## src/rtl/alinx_key_entropy.sv

```systemverilog
// Synchronises and debounces the four Alinx push-buttons and emits stamped key events.
// Optional feature: define ALINX_KEY_RELEASE_EVENT_EN to also emit release events.
module alinx_key_entropy #(
  parameter int DEBOUNCE_CYCLES = 1000000,
  parameter bit KEY_ACTIVE_LOW  = 1'b1,
  parameter int STAMP_WIDTH     = 32
) (
  input  logic                   clock,
  input  logic                   clear,
  input  logic                   key1,
  input  logic                   key2,
  input  logic                   key3,
  input  logic                   key4,
  output logic                   event_valid,
  input  logic                   event_ready,
  output logic [1:0]             event_key,
  output logic                   event_press,
  output logic [STAMP_WIDTH-1:0] event_stamp,
  output logic [3:0]             key_state,
  output logic                   overflow
);

  localparam int               CNT_W    = $clog2(DEBOUNCE_CYCLES);
  localparam logic [CNT_W-1:0] CNT_LAST = CNT_W'(DEBOUNCE_CYCLES - 1);
  localparam logic [3:0]       RELEASED = {4{KEY_ACTIVE_LOW}};
`ifdef ALINX_KEY_RELEASE_EVENT_EN
  localparam int FLAG_SHIFT = 1;
`else
  localparam int FLAG_SHIFT = 0;
`endif
  localparam int NUM_FLAGS = 4 << FLAG_SHIFT;

  logic [3:0]             sync1_q, sync1_d;
  logic [3:0]             sync2_q, sync2_d;
  logic [3:0]             stable_q, stable_d;
  logic [CNT_W-1:0]       cnt_q [4];
  logic [CNT_W-1:0]       cnt_d [4];
  logic [STAMP_WIDTH-1:0] stamp_q, stamp_d;
  logic [NUM_FLAGS-1:0]   pend_q, pend_d;
  logic [STAMP_WIDTH-1:0] pstamp_q [NUM_FLAGS];
  logic [STAMP_WIDTH-1:0] pstamp_d [NUM_FLAGS];
  logic                   valid_q, valid_d;
  logic [1:0]             key_q, key_d;
  logic                   press_q, press_d;
  logic [STAMP_WIDTH-1:0] estamp_q, estamp_d;
  logic                   ovf_q, ovf_d;
  logic [3:0]             sample;
  logic [NUM_FLAGS-1:0]   arrive;
  logic                   loadable;
  logic                   found;

  // Flag layout: one flag per key, or press/release pairs per key (press at the even slot).
  always_comb begin
    sync1_d  = {key4, key3, key2, key1};
    sync2_d  = sync1_q;
    sample   = sync2_q ^ RELEASED;
    stamp_d  = stamp_q + 1'b1;
    stable_d = stable_q;
    cnt_d    = cnt_q;
    arrive   = '0;
    for (int k = 0; k < 4; k++) begin
      if (sample[k] == stable_q[k]) begin
        cnt_d[k] = '0;
      end else if (cnt_q[k] == CNT_LAST) begin
        stable_d[k] = sample[k];
        cnt_d[k]    = '0;
`ifdef ALINX_KEY_RELEASE_EVENT_EN
        if (sample[k]) arrive[2*k] = 1'b1;
        else           arrive[2*k+1] = 1'b1;
`else
        arrive[k] = sample[k];
`endif
      end else begin
        cnt_d[k] = cnt_q[k] + 1'b1;
      end
    end
  end

  // A flag freed by this cycle's unload may be re-armed by a same-cycle transition.
  always_comb begin
    loadable = ~valid_q | event_ready;
    found    = 1'b0;
    valid_d  = valid_q;
    key_d    = key_q;
    press_d  = press_q;
    estamp_d = estamp_q;
    pend_d   = pend_q;
    pstamp_d = pstamp_q;
    ovf_d    = ovf_q;
    if (loadable) begin
      valid_d = 1'b0;
      for (int f = 0; f < NUM_FLAGS; f++) begin
        if (pend_q[f] && !found) begin
          found     = 1'b1;
          valid_d   = 1'b1;
          key_d     = 2'(f >> FLAG_SHIFT);
          press_d   = (FLAG_SHIFT == 0) || ((f % 2) == 0);
          estamp_d  = pstamp_q[f];
          pend_d[f] = 1'b0;
        end
      end
    end
    for (int f = 0; f < NUM_FLAGS; f++) begin
      if (arrive[f]) begin
        if (pend_d[f]) begin
          ovf_d = 1'b1;
        end else begin
          pend_d[f]   = 1'b1;
          pstamp_d[f] = stamp_d;
        end
      end
    end
  end

  always_ff @(posedge clock) begin
    if (clear) begin
      sync1_q  <= RELEASED;
      sync2_q  <= RELEASED;
      stable_q <= '0;
      for (int k = 0; k < 4; k++) cnt_q[k] <= '0;
      stamp_q  <= '0;
      pend_q   <= '0;
      for (int f = 0; f < NUM_FLAGS; f++) pstamp_q[f] <= '0;
      valid_q  <= 1'b0;
      key_q    <= '0;
      press_q  <= 1'b0;
      estamp_q <= '0;
      ovf_q    <= 1'b0;
    end else begin
      sync1_q  <= sync1_d;
      sync2_q  <= sync2_d;
      stable_q <= stable_d;
      cnt_q    <= cnt_d;
      stamp_q  <= stamp_d;
      pend_q   <= pend_d;
      pstamp_q <= pstamp_d;
      valid_q  <= valid_d;
      key_q    <= key_d;
      press_q  <= press_d;
      estamp_q <= estamp_d;
      ovf_q    <= ovf_d;
    end
  end

  assign event_valid = valid_q;
  assign event_key   = key_q;
  assign event_press = press_q;
  assign event_stamp = estamp_q;
  assign key_state   = stable_q;
  assign overflow    = ovf_q;

endmodule

```

## config.mk

```make
export PLATFORM = asap7
export DESIGN_NAME = alinx_key_entropy
export DESIGN_NICKNAME = d
export VERILOG_FILES = /design/src/rtl/alinx_key_entropy.sv
export SDC_FILE = /design/constraint.sdc
export NUM_CORES = 1
export LEC_CHECK = 0
export BUFFER_PORTS_ARGS = -buffer_cell BUFx2_ASAP7_75t_R
export CAP_MARGIN = 0
export CORE_MARGIN = 1
export CORE_UTILIZATION = 45
export CORNER = BC
export DETAILED_ROUTE_END_ITERATION = 10
export GPL_TIMING_DRIVEN = 0
export SYNTH_ARGS = -nofsm -noshare
export SYNTH_HDL_FRONTEND = slang
export SYNTH_SLANG_ARGS = --single-unit
export TNS_END_PERCENT = 30
```

## constraint.sdc

```tcl
# times in ps, capacitances in fF
create_clock -name clock -period 405 [get_ports clock]
set_clock_uncertainty 20 [all_clocks]
set_input_delay 60.75 -clock clock [delete_from_list [all_inputs] [get_ports clock]]
set_output_delay 60.75 -clock clock [all_outputs]
set_load 2 [all_outputs]
```

; ---- After elaboration in Yosys (flattened, before gate mapping)
; Cells that the tools add are included.
[classes]
add_sub_neg = 5
eq_ne = 8
n_mux = 45
bitwise = 11
n_reduce_logical = 20
[ops]
columns = op, n
row1 = $mux 32, 4
row2 = $add 20x1->20 const B, 4
row3 = $eq 20x20->1 const B, 4
row4 = $mux 1, 36
row5 = $add 32x1->32 const B, 1
row6 = $reduce_and 2->1, 9
row7 = $reduce_or 3->1, 4
row8 = $not 1->1, 9
row9 = $mux 2, 4
row10 = $eq 1x1->1, 4
row11 = $mux 4, 1
row12 = $not 4->4, 1
row13 = $reduce_bool 4->1, 1
row14 = $logic_and 1x1->1, 3
row15 = $logic_not 1->1, 3
row16 = $or 1x1->1, 1
[word_totals]
reg_bits = 293
in_bits = 7
output_inout_bits = 41
word_cells = 110

; ---- Logic depth before layout (Yosys ltp)
; Gate-level depths: netlist (run 1).
[depth]
word_depth = 23
ltp_mapped = 8

; ---- Least setup slack after synthesis (run 1)
; Ideal clock, no wire load.
[synth_path]
kind = reg2reg
startpoint = register cnt_q[40] in the netlist's numbering
endpoint = register cnt_q[56] in the netlist's numbering
setup_time_ps = 14.9
t_arrival_ps = 226.4
t_required_ps = 370.1
setup_slack_ps = 143.7
stages_incl_launch_ff = 7
n_path_buf = 1
cell_sequence = DFFHQNx1 -> OR5x2 -> OR5x2 -> OR5x1 -> BUFx3 -> XOR2x2 -> AND2x4
[synth_via]
elab_chain_len = 2
elab_cells_between_ends = 3
[synth_rtl]
columns = item, line
row1 = start: declaration, 36  ; logic [CNT_W-1:0] cnt_q [4];
row2 = start signal: assignment, 133  ; cnt_q <= cnt_d;
row3 = "parallel branches: the longest is 2 deep, another holds $add 20x1->20", -
; Several ways; the timed one is not identified.
; A chain may end at the register's enable or synchronous reset.

; ---- Worst setup path in the final report (run 1)
[layout_path]
startpoint = register cnt_q[0] in the netlist's numbering
endpoint = register pstamp_q[21] in the netlist's numbering
[layout_via]
elab_chain_len = 4
[layout_rtl]
columns = item, line
row1 = $eq 20x20->1, 64  ; end else if (cnt_q[k] == CNT_LAST) begin
row2 = $mux 1, 64
row3 = $mux 1, 62  ; if (sample[k] == stable_q[k]) begin
row4 = $reduce_and 2->1 (no line), -
row5 = end signal: assignment, 136  ; pstamp_q <= pstamp_d;
row6 = end: declaration, 40  ; logic [STAMP_WIDTH-1:0] pstamp_q [NUM_FLAGS];
; No other way between the ends.

==> flow_summary.ini, run 1 <==
[outcome]
outcome = finished, final reports clean

[synth]
synth_top_area_frac = 0.421
synth_top_area_cell = DFFHQNx1
yosys_most_used_dff = DFFHQNx1
ys_types = 40
synth_cells = 1529
ys_top_cells_by_count = 293 x DFFHQNx1, 171 x AND3x1, 128 x INVx1
syn_nets = 1536
ys_seq_elements = 293
postSynthAreaPerCell_sq_um = 0.133
async_reset_ff_frac = 0
synth_most_common_cell = DFFHQNx1
synthesis.area_sq_um = 203
synth_area_leaders = DFFHQNx1 42%, AND3x1 7.4%, OR3x1 4.7%
ys_warn_count = 1
synth-seq-area-share = 0.421

[sta]
finalHoldViolCount = 0
min_period_over_period = 0.680
fin_crit_ps = 275
max_freq_mhz = 3630
max_slew_margin = 0.805
slew_viol_final = 0
tns_ps = 0
setup_violations = 0
worst_pin_slew_ps = 62.5
grt_setup_unrepaired = false

[clock_network]
htree_levels = 2
cts.sinks = 293
clk_path_buf_depth = 3
root_buffer = BUFx4
clk_pin_slew_ps = 11
cts_tree = done
cts-buffers-inserted = 37
clock_latency_ps = 72

[routing]
drc_errors = 0
drt-total-wl_um = 4470
dr.pass1.iters = 4
drt_iter0_markers = 278
post_drt_wl_per_cell_um = 2.49
vias_per_cell = 7.83
vias = 14100
ant_nets = 0

[setup_path]
cp_max_fo = 10
critPathTopFamily = simple AND/OR/NAND/NOR gates
slowest_stage = DFFHQNx1
endpoint_kind = flop
cp.arrival_ps = 318
crit_chain = OR5x1, OR2x2, NOR2x1, AND4x1, BUFx3, AO22x1
worstPathRequired_ps = 447
crit_start = cnt_q[0]
crit_path_max_incr_delay_ps = 48
worstSetupPathType = reg2reg
r2r-start = cnt_q[0]
crit_buf_inv = 1
critical_path.startpoint_type = flop

[placed_design]
port_buffers = 47
gp_congestion = 0.581
hpwl_um = 3250
placed_area_sq_um = 211

[floorplanning]
pin_count = 48
dieArea_sq_um = 540
core_region_area_sq_um = 446
die_h_um = 23.2
initial_core_util = 0.456
dieWidth_um = 23.2
std_cell_rows = 78

[pwr]
power.total_mw = 2.07
power_density_nw_per_um2 = 9380
p_leak_nw = 146
ir_drop_mv = 3.85

[final_layout]
design_area_sq_um = 221
syn2layout_area_growth_pct = 8.58
nets = 1632
diodes = 0
fillers = 2306
drive_gt1_frac = 0.311

[hold_path]
hp-start = key4
hold_path_class = in2reg

[global_routing]
grt_pass1_wl_um = 6850
grt_max_degree = 13
grt_use_m4 = 0.0262
grtUsagem2 = 0.238
grt_use_m3 = 0.200
grtUsageTotal = 0.0995
gr-max-usage-layer = M2
grt_pass1_vias = 12800
grt.overflow.total = 0

[flow_run]
max-cap-violations = 0
placed cells by master, fill, tap and decap left out, drive strengths merged:
cell / count
AND2: 65
AND3: 172
AND4: 20
AND5: 7
AO21: 82
AO22: 29
AO221: 2
AO31: 4
AO32: 8
AOI21: 9
AOI211: 2
BUF: 220
DFFHQN: 293
INV: 130
NAND2: 92
NAND3: 4
NOR2: 55
NOR3: 3
OA21: 49
OA211: 57
OA31: 33
OAI21: 58
OAI22: 1
OR2: 34
OR3: 113
OR4: 44
OR5: 19
XNOR2: 12
XOR2: 26
metrics by stage:
stage / util / setup slack (ps) / std cells / hold WS (ps)
global placement: 0.474 / 124 / 1732 / 10.5
finish: 0.495 / 130 / 1799 / 7.13
detailed placement: 0.474 / 124 / 1732 / 10.7
global route: 0.495 / 122 / 1799 / 0.733
CTS: 0.495 / 132 / 1799 / 2.27
floorplan: - / 144 / 1529 / 10.4
layer usage:
| layer | routed length (um) | up-vias |
|---|---|---|
| M1 | - | 5537 |
| M2 | 1830 | 7794 |
| M3 | 2150 | 665 |
| M4 | 399 | 88 |
| M5 | 96 | 2 |
| M6 | 5 | 0 |
| M7 | 0 | - |
report_power, final:
group / internal (mW) / switching (mW)
combinational: 0.0138 / 0.0256
sequential: 1.10 / 0.00289
clock: 0.532 / 0.399
cell type report:
| cell class | instances | area [sq um] | area share |
|---|---|---|---|
| buffer | 108 | 8.30 | 0.0376 |
| clock buffer | 55 | 8.57 | 0.0389 |
| clock inverter | 2 | 0.146 | 0.000661 |
| inverter | 128 | 5.60 | 0.0254 |
| multi-input combinational | 1000 | 104 | 0.471 |
| sequential | 293 | 85.4 | 0.387 |
| tap | 156 | 4.55 | 0.0206 |
| timing repair buffer | 57 | 4.16 | 0.0188 |
cell families after synthesis:
| family | Yosys count | synth area share |
|---|---|---|
| AND/OR/NAND/NOR | 628 | 0.282 |
| AO/OA/AOI/OAI | 334 | 0.199 |
| XOR/XNOR | 38 | 0.0300 |
| buffers and inverters | 236 | 0.0684 |
| flip-flops | 293 | 0.421 |
what timing repair did:
item                                    4_1_cts  5_1_grt
endpoints found under the setup margin        0        0
hold endpoints to repair                      6        0
hold buffers                                 10        0
resized for setup                             0        0
setup buffers                                 0        0
worst paths after layout:
check,depth (start not counted),slack (ps),end
max reg2reg,6,130,pstamp_q[21]
min reg2reg,1,11,sync2_q[1]
min,4,7,sync1_q[3]
max,6,130,pstamp_q[21]
sequential cells by signal, summed over array words and instances, names as in the netlist, 2 cells and up:
name,flops
key_state,4
sync1_q,4
event_stamp,32
pstamp_q,128
event_key,2
cnt_q,80
sync2_q,4
stamp_q,32
pend_q,4
worst min-delay path: stages:
cell and delay [ps]:
BUFx2 10, BUFx2 12, BUFx2 12, OR2x2 15
No activity file was read; power rests on OpenSTA's default activity.
==> run 2, diff against run 1 <==
--- a/config.mk
+++ b/config.mk
@@ -5,6 +5,7 @@
 export SDC_FILE = /design/constraint.sdc
 export NUM_CORES = 1
 export LEC_CHECK = 0
+export ABC_AREA = 1
 export BUFFER_PORTS_ARGS = -buffer_cell BUFx2_ASAP7_75t_R
 export CAP_MARGIN = 0
 export CORE_MARGIN = 1
==> constraint.sdc (replaced) <==
# times in ps, capacitances in fF
create_clock -name clock -period 260 [get_ports clock]
set_clock_uncertainty 20 [all_clocks]
set_input_delay 39 -clock clock [delete_from_list [all_inputs] [get_ports clock]]
set_output_delay 39 -clock clock [all_outputs]
set_load 2 [all_outputs]
==> flow_summary.ini, run 2 <==
[floorplanning]
initial_core_util = 0.453
pin_count = 48
die_h_um = 24.0
std_cell_rows = 81
core_region_area_sq_um = 479
dieWidth_um = 24.0
dieArea_sq_um = 575

[setup_path]
r2r_slack_ps = 7
setup.worst_path.end = event_stamp[12]
crit_start = pend_q[1]
r2r-start = pend_q[1]
worstSetupPathType = reg2reg
critical_path.startpoint_type = flop
reg2reg_depth = 6
cp.arrival_ps = 283
cp_max_fo = 10
worstPathRequired_ps = 290
r2r_end = event_stamp[12]
endpoint_kind = flop

[pwr]
power_frac_comb = 0.029
power_density_nw_per_um2 = 12900
power.share.clock = 0.407
p_int_mw = 2.36
switching_share = 0.220
pwr-share-seq = 0.564
p_sw_uw = 666
p_leak_nw = 147
ir_drop_mv = 8.01

[sta]
max_slew_margin = 0.821
slew_viol_final = 0
min_period_over_period = 0.975
finalHoldViolCount = 0
max_freq_mhz = 3950
worst_pin_slew_ps = 57.3
fin_crit_ps = 253
tns_ps = 0
grt_setup_unrepaired = true
setup_violations = 0

[placed_design]
hpwl_um = 3310
gp_congestion = 0.557
port_buffers = 46

[outcome]
outcome = finished, final reports clean

[final_layout]
nets = 1744
reg_top3 = pstamp_q (128), cnt_q (80)
syn2layout_area_growth_pct = 7.46
largest_reg_flops = 128
fin_util = 0.487
drive_gt1_frac = 0.255
largest_register = pstamp_q
layout_common_cells = 292 x DFFHQNx1, 240 x INVx1, 182 x NOR2x1
final_common_cell = DFFHQNx1
diodes = 0

[clock_network]
cts.sinks = 293
root_buffer = BUFx8
cts_tree = done
clk_pin_slew_ps = 16
clk_path_buf_depth = 3
clock_latency_ps = 67
cts-buffers-inserted = 17
htree_levels = 1

[routing]
drt_iter0_markers = 218
ant_nets = 0
vias = 13400
dr_wl_m3_um = 2140
post_drt_wl_per_cell_um = 2.27
drc_errors = 0
wl_m4_um = 251
drt-total-wl_um = 4330
vias_per_cell = 7.05
wirelength_m2_um = 1880
dr.pass1.iters = 3

[flow_run]
max-cap-violations = 0

[synth]
syn_nets = 1653
ys_types = 39
synthesis.area_sq_um = 217
synth_top_area_frac = 0.393
yosys_most_used_dff = DFFHQNx1
ys_seq_elements = 293
synth_area_leaders = DFFHQNx1 39%, NOR2x1 7.3%, NAND2x1 5.4%
async_reset_ff_frac = 0
synth-seq-area-share = 0.393
synth_top_area_cell = DFFHQNx1
synth_cells = 1646
synth_most_common_cell = DFFHQNx1
ys_warn_count = 1
postSynthAreaPerCell_sq_um = 0.132
ys_top_cells_by_count = 293 x DFFHQNx1, 241 x INVx1, 182 x NOR2x1

[global_routing]
grt_pass1_vias = 12500
grt_pass1_wl_um = 6660
grt.overflow.total = 0
grt_max_degree = 25
grtUsageTotal = 0.0898

[hold_path]
hold_path_class = in2reg
hp-start = event_ready
hold_depth = 5
run 2: changes by cell type in the layout (fill, tap and decap cells not counted), moves of 27 or more:
cell,previous run,this run
AOI211x1,2,60
OA211x2,57,2
OA31x2,33,0
AOI21x1,9,72
NAND2x1,92,133
AO22x1,28,1
NOR2x1,54,182
AOI221x1,0,32
INVx1,128,240
OR3x1,110,0
OR4x1,43,10
BUFx8,32,3
BUFx2,157,121
AND3x1,171,85
run 2: critical path, stage by stage, from the launching register on:
cell and delay (ps):
DFFHQNx1 50, INVx1 30, OR4x1 40, BUFx2 30, BUFx2 30, OA21x2 23, AOI221x1 11
run 2: power groups by stage:
stage	Sequential [mW]	Combinational, mW	Clock, mW
3_3_place_gp	1.76	0.0804	0
5_1_grt	1.70	0.0924	1.29
2_1_floorplan	1.76	0.0656	0
6_report	1.71	0.0883	1.23
4_1_cts	1.71	0.0868	1.24
3_5_place_dp	1.76	0.0806	0
run 2: final cells by class:
type,instances,area (sq um)
timing repair buffer,72,5.34
buffer,82,7.23
multi-input combinational,1022,114
sequential,293,85.5
fill,2378,246
clock buffer,25,5.93
clock inverter,2,0.146
inverter,249,11.1
tap,162,4.72
run 2: worst min-delay path by stage:
stage / end / slack [ps]
after floorplan: sync2_q[0] / 10
after global placement: sync2_q[1] / 11
after detailed placement: sync2_q[1] / 11
after CTS: sync1_q[2] / 1
after global routing: event_valid / 6
final: event_valid / 8
run 2: cell families after synthesis:
kind of cell	synth area share
simple gates	0.276
buf+inv	0.0840
compound gates	0.223
xor+xnor	0.0237
flops	0.393
run 2: what timing repair did:
item,CTS,global route
setup endpoints to repair,0,33
hold buffers,19,1
setup buffers,0,6
hold endpoints to repair,18,1
resized for setup,0,4
run 2: layer usage:
metal  global-route usage  share of wire  up-vias
M3                  0.187           0.49      382
M6                      0              0        0
M7                      0              0        -
M2                  0.223           0.44     7518
M4                 0.0133          0.058       46
M1                      -              -     5489
M5                 0.0115          0.012        0
run 2: per-stage QoR:
step / setup WS (ps) / area, sq um / hold slack, ps / total power, mW / std cells
after floorplan: 23.8 / 217 / 10.4 / 1.83 / 1646
after global placement: 0.550 / 225 / 10.8 / 1.84 / 1854
after detailed placement: -0.0133 / 225 / 10.7 / 1.84 / 1854
after CTS: 0.784 / 233 / 1.06 / 3.04 / 1900
after global routing: -0.622 / 233 / 6.46 / 3.09 / 1907
final: 6.53 / 233 / 8.27 / 3.02 / 1907
==> run 3, diff against run 2 <==
--- a/config.mk
+++ b/config.mk
@@ -8,11 +8,15 @@
 export ABC_AREA = 1
 export BUFFER_PORTS_ARGS = -buffer_cell BUFx2_ASAP7_75t_R
 export CAP_MARGIN = 0
+export CELL_PAD_IN_SITES_DETAIL_PLACEMENT = 1
+export CELL_PAD_IN_SITES_GLOBAL_PLACEMENT = 1
 export CORE_MARGIN = 1
 export CORE_UTILIZATION = 45
 export CORNER = BC
 export DETAILED_ROUTE_END_ITERATION = 10
 export GPL_TIMING_DRIVEN = 0
+export PLACE_DENSITY_LB_ADDON = 0.1
+export SLEW_MARGIN = 25
 export SYNTH_ARGS = -nofsm -noshare
 export SYNTH_HDL_FRONTEND = slang
 export SYNTH_SLANG_ARGS = --single-unit
==> flow_summary.ini, run 3 (synthesized netlist as in run 2, its figures left out) <==
[global_routing]
grt_pass1_wl_um = 7070
grt.overflow.total = 0
grt_max_degree = 25
grtUsageTotal = 0.0950
grt_pass1_vias = 13100

[pwr]
power_density_nw_per_um2 = 14100
p_leak_nw = 149
ir_drop_mv = 9.66

[final_layout]
drive_gt1_frac = 0.258
design_area_sq_um = 236
fillers = 3100
diodes = 0
syn2layout_area_growth_pct = 8.52
largest_reg_flops = 128
largest_register = pstamp_q
multi_input_area_sq_um = 114
reg_top3 = pstamp_q (128), cnt_q (80)
final_common_cell = DFFHQNx1
seqCellArea_sq_um = 85.5
nets = 1744
fin_util = 0.492
layout_common_cells = 291 x DFFHQNx1, 239 x INVx1, 182 x NOR2x1

[routing]
post_drt_wl_per_cell_um = 2.39
drt_iter0_markers = 193
drc_errors = 0
vias = 13600
dr.pass1.iters = 3
vias_per_cell = 7.09
drt-total-wl_um = 4560
ant_nets = 0

[clock_network]
clk_path_buf_depth = 3
clock_latency_ps = 69
cts_tree = done
root_buffer = BUFx8
htree_levels = 1
clk_pin_slew_ps = 15
cts.sinks = 293
cts-buffers-inserted = 18

[sta]
fin_crit_ps = 250
max_slew_margin = 0.814
slew_viol_final = 0
min_period_over_period = 0.962
setup_violations = 0
finalHoldViolCount = 0
max_freq_mhz = 4000
tns_ps = 0
worst_pin_slew_ps = 59.4

[outcome]
outcome = finished, final reports clean

[hold_path]
hold_path_class = in2reg
hold_end = event_stamp[9]
hold_depth = 4
hp-start = clear

[floorplanning]
core_region_area_sq_um = 479
initial_core_util = 0.453
die_h_um = 24.0
dieWidth_um = 24.0
dieArea_sq_um = 575
pin_count = 48
std_cell_rows = 81

[flow_run]
max-cap-violations = 0

[placed_design]
port_buffers = 46
gp_congestion = 0.554
placed_area_sq_um = 225
hpwl_um = 3540

[setup_path]
worstSetupPathType = reg2reg
cp_max_fo = 10
r2r_end = pstamp_q[6]
endpoint_kind = flop
r2r-start = cnt_q[0]
worstPathRequired_ps = 292
critical_path.startpoint_type = flop
cp.arrival_ps = 282
reg2reg_depth = 9
r2r_slack_ps = 10
run 3: area by class of cell:
type | instances | area share
clock buffers | 28 | 0.0338
plain buffers | 82 | 0.0306
inverters | 249 | 0.0470
flip-flops and latches | 293 | 0.363
multi-input cells | 1022 | 0.482
repair buffers | 71 | 0.0222
clock inverters | 3 | 0.00155
well taps | 162 | 0.0200
run 3: worst max-delay path by stage:
stage               start      endpoint  slack (ps)  cells past startpoint
6_report         cnt_q[0]   pstamp_q[6]          10                      9
4_1_cts        stamp_q[0]  pstamp_q[25]           2                      9
3_5_place_dp   stamp_q[0]  pstamp_q[25]          -2                      9
3_3_place_gp   stamp_q[0]  pstamp_q[25]          -3                      9
2_1_floorplan  stamp_q[0]  pstamp_q[25]          24                      9
5_1_grt          cnt_q[0]   pstamp_q[6]       -0.04                      9
run 3: worst max-delay path, cell delays in order, from the launching register on:
cell and delay [ps]:
DFFHQNx1 48, NOR2x2 17, NAND3x2 17, NOR2x2 16
NAND3x2 13, NOR2x2 18, NAND3x2 31, BUFx6f 25
NOR2x1 11, AOI211x1 11
run 3: per-stage QoR:
step | power [mW] | setup WS, ps | cells | hold WS, ps
floorplan | 1.83 | 23.8 | 1646 | 10.4
global placement | 1.85 | -3.21 | 1854 | 10.8
detailed placement | 1.85 | -1.69 | 1854 | 10.7
CTS | 3.34 | 1.86 | 1904 | 0.393
global route | 3.38 | -0.0448 | 1910 | 4.60
finish | 3.32 | 9.83 | 1910 | 7.63
run 3: per-layer routing:
metal,global-route usage,routed length [um],vias up
M6,0,0,0
M3,0.200,2260,353
M2,0.235,2040,7663
M4,0.0151,200,44
M7,0,0,-
M5,0.00966,56,0
M1,-,-,5491
run 3: what timing repair did:
| action | in CTS | in global routing |
|---|---|---|
| setup buffers | 0 | 4 |
| resized for setup | 0 | 6 |
| hold buffers | 19 | 1 |
| endpoints found under the hold margin | 15 | 1 |
| setup endpoints to repair | 0 | 30 |
run 3: report_power, final:
part	leakage, nW	internal, mW	switching [mW]	total (mW)
Sequential	48.2	1.70	0.00455	1.71
Combinational	92.6	0.0293	0.0578	0.0872
Clock	8.26	0.879	0.649	1.53
Total	149	2.61	0.711	3.32
